--- src/rtl/data_mem_arbiter_if.sv ---
// Bundle of the two requester ports (a, b) and the single memory port shared
// by data_mem_arbiter.
//   slave  : arbiter view. Requests and mem_rdata in; grants, responses and
//            memory controls out.
//   master : environment view (requesters plus memory model), the mirror image.
// Requester signals per x in {a,b}:
//   x_req, x_we, x_addr, x_wdata  -> arbiter
//   x_gnt, x_rvalid, x_rdata, x_err <- arbiter
// Memory signals:
//   mem_we, mem_re, mem_addr, mem_wdata <- arbiter
//   mem_rdata (combinational read data) -> arbiter
interface data_mem_arbiter_if #(
    parameter int DATA_W = 32,
    parameter int ADDR_W = 32
);
    logic              a_req;
    logic              a_we;
    logic [ADDR_W-1:0] a_addr;
    logic [DATA_W-1:0] a_wdata;
    logic              a_gnt;
    logic              a_rvalid;
    logic [DATA_W-1:0] a_rdata;
    logic              a_err;

    logic              b_req;
    logic              b_we;
    logic [ADDR_W-1:0] b_addr;
    logic [DATA_W-1:0] b_wdata;
    logic              b_gnt;
    logic              b_rvalid;
    logic [DATA_W-1:0] b_rdata;
    logic              b_err;

    logic              mem_we;
    logic              mem_re;
    logic [ADDR_W-1:0] mem_addr;
    logic [DATA_W-1:0] mem_wdata;
    logic [DATA_W-1:0] mem_rdata;

    modport slave (
        input  a_req, a_we, a_addr, a_wdata,
        input  b_req, b_we, b_addr, b_wdata,
        input  mem_rdata,
        output a_gnt, a_rvalid, a_rdata, a_err,
        output b_gnt, b_rvalid, b_rdata, b_err,
        output mem_we, mem_re, mem_addr, mem_wdata
    );

    modport master (
        output a_req, a_we, a_addr, a_wdata,
        output b_req, b_we, b_addr, b_wdata,
        output mem_rdata,
        input  a_gnt, a_rvalid, a_rdata, a_err,
        input  b_gnt, b_rvalid, b_rdata, b_err,
        input  mem_we, mem_re, mem_addr, mem_wdata
    );
endinterface

--- src/rtl/data_mem_arbiter.sv ---
// Two-requester arbiter in front of a single-port data memory.
// A request sampled in cycle N gives x_gnt plus the memory access in N+1 and
// the x_rvalid response (read data or write acknowledge) in N+2. Addresses at
// or above DEPTH are granted but never reach the memory; they answer with
// x_err=1 and x_rdata=0.
// Ports:
//   clk  rising-edge clock
//   rst  synchronous active-high reset
//   bus  data_mem_arbiter_if.slave (requesters a/b and memory port)
// Build option: DMEM_ARB_ROUND_ROBIN_EN -- when defined, a simultaneous
// request from IDLE goes to the requester not served last; otherwise A wins.
//
// state   | meaning
// IDLE    | no access in flight, memory controls low
// SERVE_A | A granted this cycle, its memory access is on the bus
// SERVE_B | B granted this cycle, its memory access is on the bus
module data_mem_arbiter #(
    parameter int DATA_W = 32,
    parameter int ADDR_W = 32,
    parameter int DEPTH  = 32
) (
    input  logic              clk,
    input  logic              rst,
    data_mem_arbiter_if.slave bus
);
    typedef enum logic [1:0] {IDLE = 2'd0, SERVE_A = 2'd1, SERVE_B = 2'd2} state_t;

    state_t            state, state_nxt;
    logic              serve_a, serve_b, prefer_a;
    logic              sel_we, in_range;
    logic [ADDR_W-1:0] sel_addr;
    logic [DATA_W-1:0] sel_wdata;

    logic              a_gnt_q, a_gnt_n, b_gnt_q, b_gnt_n;
    logic              a_rvalid_q, a_rvalid_n, b_rvalid_q, b_rvalid_n;
    logic              a_err_q, a_err_n, b_err_q, b_err_n;
    logic [DATA_W-1:0] a_rdata_q, a_rdata_n, b_rdata_q, b_rdata_n;
    logic              mem_we_q, mem_we_n, mem_re_q, mem_re_n;
    logic [ADDR_W-1:0] mem_addr_q, mem_addr_n;
    logic [DATA_W-1:0] mem_wdata_q, mem_wdata_n;
    // Current access targets an address outside the memory.
    logic              oor_q, oor_n;

`ifdef DMEM_ARB_ROUND_ROBIN_EN
    logic last_b;

    assign prefer_a = last_b;

    always_ff @(posedge clk) begin
        if (rst) begin
            last_b <= 1'b1;
        end else if (serve_a) begin
            last_b <= 1'b0;
        end else if (serve_b) begin
            last_b <= 1'b1;
        end
    end
`else
    assign prefer_a = 1'b1;
`endif

    always_ff @(posedge clk) begin
        if (rst) begin
            state <= IDLE;
        end else begin
            state <= state_nxt;
        end
    end

    always_comb begin
        state_nxt   = IDLE;
        serve_a     = 1'b0;
        serve_b     = 1'b0;
        a_gnt_n     = 1'b0;
        b_gnt_n     = 1'b0;
        a_rvalid_n  = 1'b0;
        b_rvalid_n  = 1'b0;
        a_err_n     = 1'b0;
        b_err_n     = 1'b0;
        a_rdata_n   = a_rdata_q;
        b_rdata_n   = b_rdata_q;
        mem_we_n    = 1'b0;
        mem_re_n    = 1'b0;
        mem_addr_n  = '0;
        mem_wdata_n = '0;
        oor_n       = 1'b0;

        case (state)
            IDLE: begin
                if (bus.a_req && (!bus.b_req || prefer_a)) begin
                    serve_a = 1'b1;
                end else if (bus.b_req) begin
                    serve_b = 1'b1;
                end
            end
            SERVE_A: begin
                // Respond to A; A's own request is masked so B gets a turn.
                a_rvalid_n = 1'b1;
                a_err_n    = oor_q;
                if (oor_q) begin
                    a_rdata_n = '0;
                end else if (mem_re_q) begin
                    a_rdata_n = bus.mem_rdata;
                end
                serve_b = bus.b_req;
            end
            SERVE_B: begin
                b_rvalid_n = 1'b1;
                b_err_n    = oor_q;
                if (oor_q) begin
                    b_rdata_n = '0;
                end else if (mem_re_q) begin
                    b_rdata_n = bus.mem_rdata;
                end
                serve_a = bus.a_req;
            end
            default: ;
        endcase

        if (serve_a) begin
            state_nxt = SERVE_A;
        end else if (serve_b) begin
            state_nxt = SERVE_B;
        end

        sel_we    = serve_b ? bus.b_we    : bus.a_we;
        sel_addr  = serve_b ? bus.b_addr  : bus.a_addr;
        sel_wdata = serve_b ? bus.b_wdata : bus.a_wdata;
        in_range  = sel_addr < ADDR_W'(DEPTH);

        if (serve_a || serve_b) begin
            a_gnt_n     = serve_a;
            b_gnt_n     = serve_b;
            mem_we_n    = sel_we & in_range;
            mem_re_n    = ~sel_we & in_range;
            mem_addr_n  = sel_addr;
            mem_wdata_n = sel_wdata;
            oor_n       = ~in_range;
        end
    end

    always_ff @(posedge clk) begin
        if (rst) begin
            a_gnt_q     <= 1'b0;
            b_gnt_q     <= 1'b0;
            a_rvalid_q  <= 1'b0;
            b_rvalid_q  <= 1'b0;
            a_err_q     <= 1'b0;
            b_err_q     <= 1'b0;
            a_rdata_q   <= '0;
            b_rdata_q   <= '0;
            mem_we_q    <= 1'b0;
            mem_re_q    <= 1'b0;
            mem_addr_q  <= '0;
            mem_wdata_q <= '0;
            oor_q       <= 1'b0;
        end else begin
            a_gnt_q     <= a_gnt_n;
            b_gnt_q     <= b_gnt_n;
            a_rvalid_q  <= a_rvalid_n;
            b_rvalid_q  <= b_rvalid_n;
            a_err_q     <= a_err_n;
            b_err_q     <= b_err_n;
            a_rdata_q   <= a_rdata_n;
            b_rdata_q   <= b_rdata_n;
            mem_we_q    <= mem_we_n;
            mem_re_q    <= mem_re_n;
            mem_addr_q  <= mem_addr_n;
            mem_wdata_q <= mem_wdata_n;
            oor_q       <= oor_n;
        end
    end

    assign bus.a_gnt     = a_gnt_q;
    assign bus.b_gnt     = b_gnt_q;
    assign bus.a_rvalid  = a_rvalid_q;
    assign bus.b_rvalid  = b_rvalid_q;
    assign bus.a_err     = a_err_q;
    assign bus.b_err     = b_err_q;
    assign bus.a_rdata   = a_rdata_q;
    assign bus.b_rdata   = b_rdata_q;
    assign bus.mem_we    = mem_we_q;
    assign bus.mem_re    = mem_re_q;
    assign bus.mem_addr  = mem_addr_q;
    assign bus.mem_wdata = mem_wdata_q;
endmodule

--- src/flat_wrapper.sv ---
// flat-port wrapper written by rule: the top's interface ports become plain ports
module data_mem_arbiter_flat 
#(
    parameter int DATA_W = 32,
    parameter int ADDR_W = 32,
    parameter int DEPTH  = 32
)
  (clk, rst, bus_a_req, bus_a_we, bus_a_addr, bus_a_wdata, bus_b_req, bus_b_we, bus_b_addr, bus_b_wdata, bus_mem_rdata, bus_a_gnt, bus_a_rvalid, bus_a_rdata, bus_a_err, bus_b_gnt, bus_b_rvalid, bus_b_rdata, bus_b_err, bus_mem_we, bus_mem_re, bus_mem_addr, bus_mem_wdata);
  data_mem_arbiter_if #(.DATA_W(DATA_W), .ADDR_W(ADDR_W)) bus_i ();
  input  logic clk;
  input  logic rst;
  input wire logic [$bits(bus_i.a_req)-1:0] bus_a_req;
  input wire logic [$bits(bus_i.a_we)-1:0] bus_a_we;
  input wire logic [$bits(bus_i.a_addr)-1:0] bus_a_addr;
  input wire logic [$bits(bus_i.a_wdata)-1:0] bus_a_wdata;
  input wire logic [$bits(bus_i.b_req)-1:0] bus_b_req;
  input wire logic [$bits(bus_i.b_we)-1:0] bus_b_we;
  input wire logic [$bits(bus_i.b_addr)-1:0] bus_b_addr;
  input wire logic [$bits(bus_i.b_wdata)-1:0] bus_b_wdata;
  input wire logic [$bits(bus_i.mem_rdata)-1:0] bus_mem_rdata;
  output wire logic [$bits(bus_i.a_gnt)-1:0] bus_a_gnt;
  output wire logic [$bits(bus_i.a_rvalid)-1:0] bus_a_rvalid;
  output wire logic [$bits(bus_i.a_rdata)-1:0] bus_a_rdata;
  output wire logic [$bits(bus_i.a_err)-1:0] bus_a_err;
  output wire logic [$bits(bus_i.b_gnt)-1:0] bus_b_gnt;
  output wire logic [$bits(bus_i.b_rvalid)-1:0] bus_b_rvalid;
  output wire logic [$bits(bus_i.b_rdata)-1:0] bus_b_rdata;
  output wire logic [$bits(bus_i.b_err)-1:0] bus_b_err;
  output wire logic [$bits(bus_i.mem_we)-1:0] bus_mem_we;
  output wire logic [$bits(bus_i.mem_re)-1:0] bus_mem_re;
  output wire logic [$bits(bus_i.mem_addr)-1:0] bus_mem_addr;
  output wire logic [$bits(bus_i.mem_wdata)-1:0] bus_mem_wdata;
  assign bus_i.a_req = bus_a_req;
  assign bus_i.a_we = bus_a_we;
  assign bus_i.a_addr = bus_a_addr;
  assign bus_i.a_wdata = bus_a_wdata;
  assign bus_i.b_req = bus_b_req;
  assign bus_i.b_we = bus_b_we;
  assign bus_i.b_addr = bus_b_addr;
  assign bus_i.b_wdata = bus_b_wdata;
  assign bus_i.mem_rdata = bus_mem_rdata;
  assign bus_a_gnt = bus_i.a_gnt;
  assign bus_a_rvalid = bus_i.a_rvalid;
  assign bus_a_rdata = bus_i.a_rdata;
  assign bus_a_err = bus_i.a_err;
  assign bus_b_gnt = bus_i.b_gnt;
  assign bus_b_rvalid = bus_i.b_rvalid;
  assign bus_b_rdata = bus_i.b_rdata;
  assign bus_b_err = bus_i.b_err;
  assign bus_mem_we = bus_i.mem_we;
  assign bus_mem_re = bus_i.mem_re;
  assign bus_mem_addr = bus_i.mem_addr;
  assign bus_mem_wdata = bus_i.mem_wdata;
  data_mem_arbiter #(.DATA_W(DATA_W), .ADDR_W(ADDR_W), .DEPTH(DEPTH)) u_core (.clk(clk), .rst(rst), .bus(bus_i));
endmodule
--- config.mk ---
export PLATFORM = asap7
export DESIGN_NAME = data_mem_arbiter_flat
export DESIGN_NICKNAME = d
export VERILOG_FILES = /design/src/rtl/data_mem_arbiter_if.sv /design/src/rtl/data_mem_arbiter.sv /design/src/flat_wrapper.sv
export SDC_FILE = /design/constraint.sdc
export NUM_CORES = 1
export LEC_CHECK = 0
export ABC_AREA = 1
export ABC_CLOCK_PERIOD_IN_PS = 430
export CORE_ASPECT_RATIO = 0.75
export CORE_UTILIZATION = 25
export CORNER = WC
export DETAILED_ROUTE_END_ITERATION = 10
export DONT_BUFFER_PORTS = 1
export HOLD_SLACK_MARGIN = 10.0
export PLACE_DENSITY = 0.45
export SLEW_MARGIN = 20
export SYNTH_ARGS = -nofsm -noshare
export SYNTH_HDL_FRONTEND = slang
export SYNTH_SLANG_ARGS = --single-unit
--- constraint.sdc ---
# times in ps, capacitances in fF
create_clock -name clk -period 430 [get_ports clk]
set_input_delay 107.5 -clock clk [delete_from_list [all_inputs] [get_ports clk]]
set_output_delay 107.5 -clock clk [all_outputs]
set_load 2 [all_outputs]
--- asap7_excerpts/config.mk ---
# From asap7/config.mk (excerpt)
# The design's config.mk overrides what is set with ?=.
export DONT_USE_CELLS          = *x1p*_ASAP7* *xp*_ASAP7*
export DONT_USE_CELLS          += SDF* ICG*
export PLACE_DENSITY ?= 0.60
export MIN_ROUTING_LAYER       ?= M2
export MIN_CLK_ROUTING_LAYER   ?= M4
export MAX_ROUTING_LAYER       ?= M7
--- asap7_excerpts/tech.lef ---
# From asap7/lef/asap7_tech_1x_201209.lef (excerpt)
LAYER M2
  TYPE ROUTING ;
  DIRECTION HORIZONTAL ;
  WIDTH 0.018 ;
  PITCH 0.045 0.036 ;
END M2
LAYER M3
  TYPE ROUTING ;
  DIRECTION VERTICAL ;
  PITCH 0.036 ;
  WIDTH 0.018 ;
END M3
LAYER M4
  TYPE ROUTING ;
  DIRECTION HORIZONTAL ;
  PITCH 0.048 ;
  WIDTH 0.024 ;
END M4
LAYER M5
  TYPE ROUTING ;
  DIRECTION VERTICAL ;
  PITCH 0.048 ;
  WIDTH 0.024 ;
END M5
LAYER M6
  TYPE ROUTING ;
  DIRECTION HORIZONTAL ;
  PITCH 0.064 ;
  WIDTH 0.032 ;
END M6
LAYER M7
  TYPE ROUTING ;
  DIRECTION VERTICAL ;
  PITCH 0.064 ;
  WIDTH 0.032 ;
  TYPE ROUTING ;
  DIRECTION VERTICAL ;
END M7
# From asap7/lef/asap7sc7p5t_28_R_1x_220121a.lef (excerpt)
SITE asap7sc7p5t
  CLASS CORE ;
  SIZE 0.054 BY 0.270 ;
END asap7sc7p5t
--- asap7_excerpts/setRC.tcl ---
# From asap7/setRC.tcl (excerpt)
# kohm/um and fF/um, for estimates until the routed wires are extracted.
set_layer_rc -layer M2 -resistance 4.62311E-02 -capacitance 1.84542E-01
set_layer_rc -layer M3 -resistance 3.63251E-02 -capacitance 1.53955E-01
set_layer_rc -layer M4 -resistance 2.03083E-02 -capacitance 1.89434E-01
set_layer_rc -layer M5 -resistance 1.93005E-02 -capacitance 1.71593E-01
set_layer_rc -layer M6 -resistance 1.18619E-02 -capacitance 1.76146E-01
set_layer_rc -layer M7 -resistance 1.25311E-02 -capacitance 1.47030E-01
set_wire_rc -signal -resistance 3.23151E-02 -capacitance 1.73323E-01
set_wire_rc -clock -resistance 5.13971E-02 -capacitance 1.44549E-01
--- asap7_excerpts/cells.lib ---
/* Excerpt of the cell library that the flow read, with its values unchanged. It holds, for a
   selection of cell families, the type with the most total area after synthesis. Some cells of the
   worst setup path after synthesis are included. Delay tables are given for some arcs of that path,
   cut to the rows and columns near its slews and loads. Of an arc's conditions, only those that set
   its delay on the path are kept. Units and nominal conditions, the same in each file, are given
   once. Everything else is left out. */
/* asap7/lib/NLDM/asap7sc7p5t_AO_RVT_SS_nldm_211120.lib.gz */
library (asap7sc7p5t_AO_RVT_SS_nldm_211120) {
  delay_model : table_lookup;
  capacitive_load_unit (1,ff);
  leakage_power_unit : "1pW";
  time_unit : "1ps";
  voltage_unit : "1V";
  nom_temperature : 100;
  nom_voltage : 0.63;
  operating_conditions (PVT_0P63V_100C) {
    process : 1;
    temperature : 100;
    voltage : 0.63;
  }
  lu_table_template (delay_template_7x7_x1) {
    variable_1 : input_net_transition;
    variable_2 : total_output_net_capacitance;
  }
  cell (AO21x1_ASAP7_75t_R) {
    area : 0.08748;
    leakage_power () {
      value : 1595.57;
    }
    pin (Y) {
      direction : output;
      function : "(A1 * A2) + (B)";
      timing () {
        related_pin : "A2";
        timing_sense : positive_unate;
        timing_type : combinational;
        cell_fall (delay_template_7x7_x1) {
          index_1 ("20, 40");
          index_2 ("0.72, 1.44");
          values ( \
            "32.7014, 37.2763", \
            "38.4522, 42.9665" \
          );
        }
      }
    }
    pin (A1) {
      direction : input;
      capacitance : 0.514506;
    }
    pin (A2) {
      direction : input;
      capacitance : 0.528252;
    }
    pin (B) {
      direction : input;
      capacitance : 0.529141;
    }
  }
}
/* asap7/lib/NLDM/asap7sc7p5t_INVBUF_RVT_SS_nldm_220122.lib.gz */
library (asap7sc7p5t_INVBUF_RVT_SS_nldm_211120) {
  lu_table_template (delay_template_7x7_x1) {
    variable_1 : input_net_transition;
    variable_2 : total_output_net_capacitance;
  }
  cell (BUFx2_ASAP7_75t_R) {
    area : 0.0729;
    leakage_power () {
      value : 1885.9;
    }
    pin (Y) {
      direction : output;
      function : "A";
      timing () {
        related_pin : "A";
        timing_sense : positive_unate;
        timing_type : combinational;
        cell_rise (delay_template_7x7_x1) {
          index_1 ("10, 20, 40");
          index_2 ("2.88, 5.76, 11.52");
          values ( \
            "31.6256, 41.1868, 59.9505", \
            "35.1704, 44.8399, 63.53", \
            "41.9959, 51.6744, 70.2806" \
          );
        }
      }
    }
    pin (A) {
      direction : input;
      capacitance : 0.5065;
    }
  }
  cell (INVx1_ASAP7_75t_R) {
    area : 0.04374;
    leakage_power () {
      value : 707.158;
    }
    pin (Y) {
      direction : output;
      function : "!A";
    }
    pin (A) {
      direction : input;
      capacitance : 0.578766;
    }
  }
}
/* asap7/lib/NLDM/asap7sc7p5t_OA_RVT_SS_nldm_211120.lib.gz */
library (asap7sc7p5t_OA_RVT_SS_nldm_211120) {
  lu_table_template (delay_template_7x7_x1) {
    variable_1 : input_net_transition;
    variable_2 : total_output_net_capacitance;
  }
  cell (OA21x2_ASAP7_75t_R) {
    area : 0.10206;
    leakage_power () {
      value : 2495.68;
    }
    pin (Y) {
      direction : output;
      function : "(A1 * B) + (A2 * B)";
      timing () {
        related_pin : "B";
        timing_sense : positive_unate;
        timing_type : combinational;
        when : "(A1 * !A2)";
        cell_rise (delay_template_7x7_x1) {
          index_1 ("10, 20, 40, 80");
          index_2 ("1.44, 2.88, 5.76");
          values ( \
            "32.7354, 38.5181, 48.6489", \
            "35.238, 41.0318, 51.1656", \
            "40.1875, 45.9779, 56.11", \
            "48.4416, 54.4008, 64.7197" \
          );
        }
      }
    }
    pin (A1) {
      direction : input;
      capacitance : 0.513005;
    }
    pin (A2) {
      direction : input;
      capacitance : 0.542924;
    }
    pin (B) {
      direction : input;
      capacitance : 0.531608;
    }
  }
}
/* asap7/lib/NLDM/asap7sc7p5t_SEQ_RVT_SS_nldm_220123.lib */
library (asap7sc7p5t_SEQ_RVT_SS_nldm_220123) {
  lu_table_template (delay_template_7x7) {
    variable_1 : input_net_transition;
    variable_2 : total_output_net_capacitance;
  }
  cell (DFFHQNx1_ASAP7_75t_R) {
    area : 0.2916;
    leakage_power () {
      value : 3148.24;
    }
    pin (QN) {
      direction : output;
      function : "IQN";
      timing () {
        related_pin : "CLK";
        timing_sense : non_unate;
        timing_type : rising_edge;
        cell_rise (delay_template_7x7) {
          index_1 ("5, 10, 20");
          index_2 ("2.88, 5.76, 11.52");
          values ( \
            "89.0468, 110.158, 148.157", \
            "90.8545, 111.962, 149.964", \
            "94.5251, 115.641, 153.635" \
          );
        }
      }
    }
    pin (CLK) {
      direction : input;
      capacitance : 0.446638;
    }
    pin (D) {
      direction : input;
      capacitance : 0.524726;
    }
    ff (IQN,IQNN) {
      clocked_on : "CLK";
      next_state : "!D";
    }
  }
}
/* asap7/lib/NLDM/asap7sc7p5t_SIMPLE_RVT_SS_nldm_211120.lib.gz */
library (asap7sc7p5t_SIMPLE_RVT_SS_nldm_211120) {
  lu_table_template (delay_template_7x7_x1) {
    variable_1 : input_net_transition;
    variable_2 : total_output_net_capacitance;
  }
  cell (NAND2x2_ASAP7_75t_R) {
    area : 0.1458;
    pin (Y) {
      direction : output;
      function : "(!A) + (!B)";
      timing () {
        related_pin : "A";
        timing_sense : negative_unate;
        timing_type : combinational;
        cell_fall (delay_template_7x7_x1) {
          index_1 ("20, 40, 80, 160");
          index_2 ("1.44, 2.88, 5.76");
          values ( \
            "14.4931, 17.9546, 24.353", \
            "18.0877, 22.2711, 29.5477", \
            "22.9801, 28.4405, 37.457", \
            "28.4768, 36.2858, 48.2691" \
          );
        }
      }
    }
    pin (A) {
      direction : input;
      capacitance : 1.79122;
    }
    pin (B) {
      direction : input;
      capacitance : 1.91095;
    }
  }
}
After elaboration in Yosys (flattened, before gate mapping)
Index checks and enable logic that the tools add are counted.
{ "classes": {"addsub": 0, "multipliers": 0, "div": 0, "order_cmp": 1, "eq_ne": 2, "shifts": 0, "muxes": 14, "bitwise_logic": 7, "reduce_logical": 9} }
{ "op_table": {"columns": ["operator", "n"], "rows": [
  ["2-to-1 mux 32 bit", 4],
  ["< comparator 32 x 6 -> 1 bit, second input constant", 1],
  ["OR reduction 2 bit", 4],
  ["2-to-1 mux 1 bit", 7],
  ["NOT 1 bit", 5],
  ["one-hot mux 1 bit (2 select lines)", 2],
  ["AND reduction 2 bit", 2],
  ["AND 1 bit", 2],
  ["equality test 2 x 1 -> 1 bit, second input constant", 1],
  ["equality test 2 bit, second input constant", 1],
  ["logical NOT 2 bit", 1],
  ["2-to-1 mux 2 bit", 1],
  ["nonzero test 2 bit", 1],
  ["logical OR 1 bit", 1]
]} }
{ "totals": {"reg_bits": 139, "latchBits": 0, "ram_bits": 0, "rom_bits": 0, "in_bits": 166, "out_inout_bits": 136, "word_cells": 48, "n_memories": 0} }

Longest topological paths before layout
{ "logic_depth": {"depth_word": 6, "mapped_depth": 10, "mapped_depth_nobuf": 8} }

Least setup slack after synthesis
Ideal clock, no wire load.
{ "synth_timing": {"path_type": "reg-to-reg", "from": "register u_core.state[1]", "to": "register u_core.mem_addr_q[0], in the netlist u_core.bus.mem_addr[0]", "setup_ps": 28.3, "t_arrival_ps": 375.1, "required_time_ps": 401.7, "setup_slack_ps": 26.5, "path_stages_with_launch": 9, "path_buffers": 3, "period_less_slack_ps": 403.5, "path_cell_list": "DFFHQNx1 NAND2x2 BUFx6f AO21x1 BUFx3 INVx2 BUFx2 OA21x2 OA21x2"} }
{ "synth_via": {"elab_chain_cells": 5, "elab_cells_between_ends": 9, "classes_between": "eq/ne: 2; mux: 3; bitwise: 1; reduce/logical: 3"} }
{ "synth_lines": {"columns": ["element", "line", "rtl"], "rows": [
  ["from (decl)", "data_mem_arbiter.sv:28", "state_t state, state_nxt;"],
  ["from (signal assigned)", "data_mem_arbiter.sv:66", "state <= state_nxt;"],
  ["equality test 2 bit, or another cell as far along", "data_mem_arbiter.sv:88", "case (state)"],
  ["one-hot mux 1 bit (2 select lines)", "data_mem_arbiter.sv:88", null],
  ["logical OR 1 bit", "data_mem_arbiter.sv:131", "if (serve_a || serve_b) begin"],
  ["NOT 1 bit (no line)", null, null],
  ["OR reduction 2 bit (no line)", null, null],
  ["to (signal assigned)", "data_mem_arbiter.sv:168", "mem_addr_q <= mem_addr_n;"],
  ["to (decl)", "data_mem_arbiter.sv:39", "logic [ADDR_W-1:0] mem_addr_q, mem_addr_n;"]
]} }
Several ways; a longest one is shown, not always the timed one.
A chain may end at the register's enable or synchronous reset.

Final worst setup path
{ "layout_timing": {"from": "register u_core.state[0]", "to": "register u_core.oor_q"} }
{ "layout_via": {"elab_chain_cells": 5, "elab_cells_between_ends": 11, "classes_between": "order compare: 1; eq/ne: 2; mux: 3; bitwise: 2; reduce/logical: 3"} }
{ "layout_lines": {"columns": ["element", "line", "rtl"], "rows": [
  ["equality test 2 x 1 -> 1 bit, or another cell as far along", "data_mem_arbiter.sv:88", null],
  ["one-hot mux 1 bit (2 select lines)", "data_mem_arbiter.sv:88", null],
  ["2-to-1 mux 32 bit or logical OR 1 bit (tied branches)", "data_mem_arbiter.sv:127, data_mem_arbiter.sv:131", null],
  ["< comparator 32 x 6 -> 1 bit or NOT 1 bit (tied branches)", null, null],
  ["NOT 1 bit or OR reduction 2 bit (tied branches)", null, null],
  ["to (signal assigned)", "data_mem_arbiter.sv:170", "oor_q <= oor_n;"],
  ["to (decl)", "data_mem_arbiter.sv:42", "logic oor_q, oor_n;"]
]} }
Several ways; a longest one is shown, not always the timed one.

Use of the excerpt's cells after synthesis
{ "synth_cells_by_type": {"columns": ["cell", "n", "total_area_um2"], "rows": [
  ["DFFHQNx1", 139, 40.532],
  ["OA21x2", 74, 7.552],
  ["BUFx2", 101, 7.363],
  ["INVx1", 164, 7.173],
  ["AO21x1", 66, 5.774],
  ["NAND2x2", 2, 0.292],
  ["types not in the excerpt (18)", 226, 25.238],
  ["total", 772, 93.924]
]} }

Worst setup path after synthesis, arc by arc
Ideal clock, no wire load.
{ "synth_path_start": {"path_type": "reg-to-reg", "launch_clk_at_ps": 0.0} }
{ "synth_arcs": {"columns": ["cell", "arc", "edges", "input_slew_ps", "load_cap_fF", "arc_delay_ps"], "rows": [
  ["DFFHQNx1", "CLK->QN", "rise->rise", 0.0, 4.24, 97.2],
  ["NAND2x2", "A->Y", "rise->fall", 77.0, 2.93, 28.1],
  ["BUFx6f", "A->Y", "fall->fall", 28.0, 10.95, 40.0],
  ["AO21x1", "A2->Y", "fall->fall", 25.7, 0.59, 33.5],
  ["BUFx3", "A->Y", "fall->fall", 14.5, 7.73, 40.5],
  ["INVx2", "A->Y", "fall->rise", 32.7, 2.69, 22.8],
  ["BUFx2", "A->Y", "rise->rise", 27.2, 5.32, 45.8],
  ["OA21x2", "B->Y", "rise->rise", 43.3, 0.53, 37.2],
  ["OA21x2", "B->Y", "rise->rise", 13.5, 0.52, 29.9]
]} }
{ "synth_capture": {"t_arrival_ps": 375.1, "required_time_ps": 401.7, "setup_slack_ps": 26.5} }

==> results.md <==
Routing:
- The first-pass detailed-route iteration total is 3.
- The number of nets with antenna violations after routing is 0.
- In the routed design, unresolved DRC markers number 0.
- The routed design uses about 370 µm of M4 wire.
- After the first detailed-routing iteration, the DRC count stood at 138.
- The mean routed wirelength per cell is 2.71 µm.
- Summed over all layers, the routed wires come to 2.43 mm.
- The wire length on M2 is 921 µm.
- The routed via count divided by cell count is 6.78.
- The detailed router placed 6083 vias in this run.
- The wire length on M3 is 889 µm.

Floorplan:
- 302 I/O pins were placed.
- After floorplanning, the core was sized to cover 367 µm².
- The die covers around 460 µm².
- For this configuration, the core starts out at a cell density of 0.256.
- In this run the horizontal extent of the chip is 24.4 µm.
- The initialized floorplan defines 61 standard-cell rows.
- The die boundary height is between 15 and 20 µm.

Logic synthesis:
- For this run, the number of Yosys warnings is 1.
- The post-synthesis sequential area ratio is 0.432.
- Summed over all instances, the cell type with the most area after synthesis is DFFHQNx1_ASAP7_75t_R.
- Of the total synthesized cell area, the portion taken by XOR and XNOR cells is 0.
- For this run, the leading register cell type out of synthesis is DFFHQNx1_ASAP7_75t_R.
- The mapped netlist covers ~94 µm².
- The commonest cells after synthesis are INVx1_ASAP7_75t_R, DFFHQNx1_ASAP7_75t_R, BUFx2_ASAP7_75t_R.
- After synthesis, the largest family of logic cells by area is compound AO/OA/AOI/OAI gates.
- The share of the synthesized area in the top cell type is 0.432.
- Synthesis handed over a netlist of roughly 770 instances.
- Synthesis inferred ~140 register bits.
- The synthesized-area fraction occupied by ao, oa, aoi and oai cells was 0.267.
- In this run, distinct cell masters in the synthesized netlist total 24.
- In the post-synthesis netlist, the biggest area contributors are DFFHQNx1_ASAP7_75t_R, OA21x2_ASAP7_75t_R, OA211x2_ASAP7_75t_R, BUFx2_ASAP7_75t_R, INVx1_ASAP7_75t_R.
- The synthesized area per cell is roughly 0.12 µm².
- The area fraction in and, or, nand and nor cells after synthesis is 0.123.
- The synthesized netlist net count is about 940.
- Counting flops with an async set or reset pin after synthesis yields a share of 0.
- Yosys instantiated no cell more often than INVx1_ASAP7_75t_R.
- Of the total synthesized cell area, the portion taken by full adders, half adders and majority gates is 0.

STA:
- Once routing completed, OpenROAD measured the worst setup slack at 25.1 ps.
- The worst-margin pin slew is 199 ps.
- The final number of hold-violating endpoints is 0.
- Of the available clock period, the critical path in the final layout requires 0.942.
- The total negative setup slack is 0 ps.
- Clock skew on the completed layout was measured at 9.25 ps.
- Setup repair after global routing left no endpoint under its margin.
- Across all hold checks on the routed design, the worst slack comes to around 17 ps.
- The final period demand of the worst path is roughly 400 ps.
- The setup-violating endpoint count in the final report is 0.
- The count of final max-slew check failures came to 0.
- Timing would allow up to 2470 MHz.
- The worst relative slew slack is 0.378.

Final layout:
- The number of antenna repair diodes is 0.
- The net count reported at finish is 928.
- The synthesis-to-layout area growth is 10.5%.
- The filler-free cell count of the finished design is 897.
- The share of final-layout standard cells stronger than drive strength 1 is 0.364.
- The number of fill cells is 1625.

Global routing:
- For this run, the total global-route usage over all layers was measured as 0.0637.
- The global-route wire length before repair is 3.45 mm.
- Entering global routing, the biggest net connects 66 pins.
- The via count of the first global-routing pass is about 5800.
- Summed over all layers, the global routing overflow is 0.

Worst setup path:
- Traced cell by cell, the critical path runs through AND2x4 > BUFx5 > OAI21x1 > NAND2x1 > NOR2x1 > NAND2x1 > NOR2x1 > AND2x2 > AOI21x1.
- The delay of the slowest cell on the worst path is 100 ps.
- STA puts the critical path data required time at 516 ps.
- The element type at the critical path end is a flip-flop.
- The critical path is of the reg2reg type.
- The worst setup path is launched from a flip-flop.
- The slowest stage of the critical path belongs to the cell DFFHQNx1_ASAP7_75t_R.
- Across all register-to-register paths, the minimum setup slack is about 25 ps.
- In this run the worst path has a maximum fanout of 10.
- The arrival time at the worst endpoint is about 500 ps.

Clocking:
- The root buffer cell is BUFx8_ASAP7_75t_R.
- The clock drives 139 sinks.
- The longest clock path from root to sink contains 2 buffers.
- The CTS tree is built.
- The total CTS buffers is 17.
- The H-tree was split into 4 levels.
- The buffers inserted during post-CTS setup optimization is 0.
- The clock input transition at the sequential cells of the worst setup and hold paths is 20 ps.
- At the later pin of the worst-skew pair, clock insertion delay measures between 100 and 150 ps.

Placed design:
- OpenSTA, run right after detailed placement, puts the worst setup slack at 20.1 ps.
- At the end of routability-driven placement, the weighted congestion stood at 0.538.
- Port buffering added 0 buffers.
- Detailed placement ended at an HPWL of 1.87 mm.
- In this run, placement finished with an instance count of 820.

Pwr:
- The cell area power density is 8410 nW/µm².
- VDD sags by at most 2850 µV.
- The overall power is 0.000873 W.
- The leakage power figure is 1290 nW.

Run status:
- The flow ran to the end, and the final reports show no timing, DRC or antenna violations.

Job:
- Max-cap violations in this run came to 0.

Worst hold path:
- The path class of the tightest hold or removal check is in2reg.
## power by group
part	leakage (nW)	total, W	internal, W	switching, W
Combinational	745	0.000101	0.0000416	0.0000585
Sequential	371	0.000328	0.000323	0.00000453
Clock	173	0.000444	0.000296	0.000148
## final cells by class
type,count,area [µm²],share of cell area
clock buffers,25,7.38,0.0711
clock inverters,7,0.714,0.00688
inverters,166,7.39,0.0712
multi-input cells,352,36.7,0.353
flip-flops and latches,139,40.5,0.391
well taps,122,3.56,0.0343
repair buffers,86,7.55,0.0728
## cells in the final DEF (no fill, tap or decap)
cell,n
NAND2x1_ASAP7_75t_R,31
OAI21x1_ASAP7_75t_R,36
AOI21x1_ASAP7_75t_R,1
BUFx4f_ASAP7_75t_R,3
BUFx12f_ASAP7_75t_R,1
NOR3x1_ASAP7_75t_R,2
DFFHQNx1_ASAP7_75t_R,138
OA21x2_ASAP7_75t_R,74
INVx6_ASAP7_75t_R,5
BUFx10_ASAP7_75t_R,2
BUFx6f_ASAP7_75t_R,11
BUFx24_ASAP7_75t_R,3
AND2x4_ASAP7_75t_R,1
BUFx16f_ASAP7_75t_R,16
INVx5_ASAP7_75t_R,1
AND2x2_ASAP7_75t_R,15
INVx2_ASAP7_75t_R,4
DFFHQNx2_ASAP7_75t_R,1
NOR2x1_ASAP7_75t_R,30
AO21x1_ASAP7_75t_R,66
NOR2x2_ASAP7_75t_R,1
AND3x1_ASAP7_75t_R,8
BUFx5_ASAP7_75t_R,4
BUFx2_ASAP7_75t_R,62
INVx1_ASAP7_75t_R,161
OA211x2_ASAP7_75t_R,64
BUFx8_ASAP7_75t_R,1
NAND2x2_ASAP7_75t_R,2
OR2x2_ASAP7_75t_R,1
INVx3_ASAP7_75t_R,2
NAND3x1_ASAP7_75t_R,20
BUFx3_ASAP7_75t_R,8
## registers in the layout (all words and copies together), names as in the netlist
| register | cells |
|---|---|
| u_core.bus.a_err | 1 |
| u_core.oor_q | 1 |
| u_core.bus.a_rvalid | 1 |
| u_core.bus.b_rvalid | 1 |
| u_core.bus.mem_re | 1 |
| u_core.bus.mem_wdata | 32 |
| u_core.bus.mem_we | 1 |
| u_core.state | 2 |
| u_core.bus.mem_addr | 32 |
| u_core.bus.b_gnt | 1 |
| u_core.bus.b_err | 1 |
| u_core.bus.b_rdata | 32 |
| u_core.bus.a_gnt | 1 |
| u_core.bus.a_rdata | 32 |
## final timing paths
path                                      start                                 end  depth (start not counted)
max                  u_core.state[0]$_SDFF_PP0_             u_core.oor_q$_SDFF_PP0_                          9
min                              bus_a_addr[19]  u_core.bus.mem_addr[19]$_SDFF_PP0_                          4
max reg2reg          u_core.state[0]$_SDFF_PP0_             u_core.oor_q$_SDFF_PP0_                          9
min reg2reg  u_core.bus.b_rdata[3]$_SDFFE_PP0P_  u_core.bus.b_rdata[3]$_SDFFE_PP0P_                          2
## critical path: cells and delay by family, from the launching register on
family          cells  cell delay, ps
flops               1             100
buf+inv             1              48
simple gates        6             189
compound gates      2              37
## layer usage
| layer | vias up | GRT usage | part of all wire |
|---|---|---|---|
| M7 | - | 0 | 0 |
| M6 | 0 | 0 | 0 |
| M5 | 0 | 0.0376 | 0.10 |
| M4 | 208 | 0.0549 | 0.15 |
| M3 | 476 | 0.0971 | 0.37 |
| M2 | 3038 | 0.132 | 0.38 |
| M1 | 2361 | - | - |
## stage by stage
stage,utilization,cell area [µm²]
after floorplan,-,93.9
after global placement,0.251,92.2
after detailed placement,0.251,92.2
after CTS,0.282,104
after global routing,0.283,104
final,0.283,104
## timing repair
item	CTS	global route
setup endpoints to repair	0	3
hold endpoints to repair	44	0
hold buffers	45	0
resized for setup	0	4
## cell families (layout without fill, tap and decap cells)
kind of cell,after synthesis,count (layout)
compound gates,241,241
buf+inv,281,284
simple gates,111,111
flops,139,139
Power figures use the tool's default switching activity.
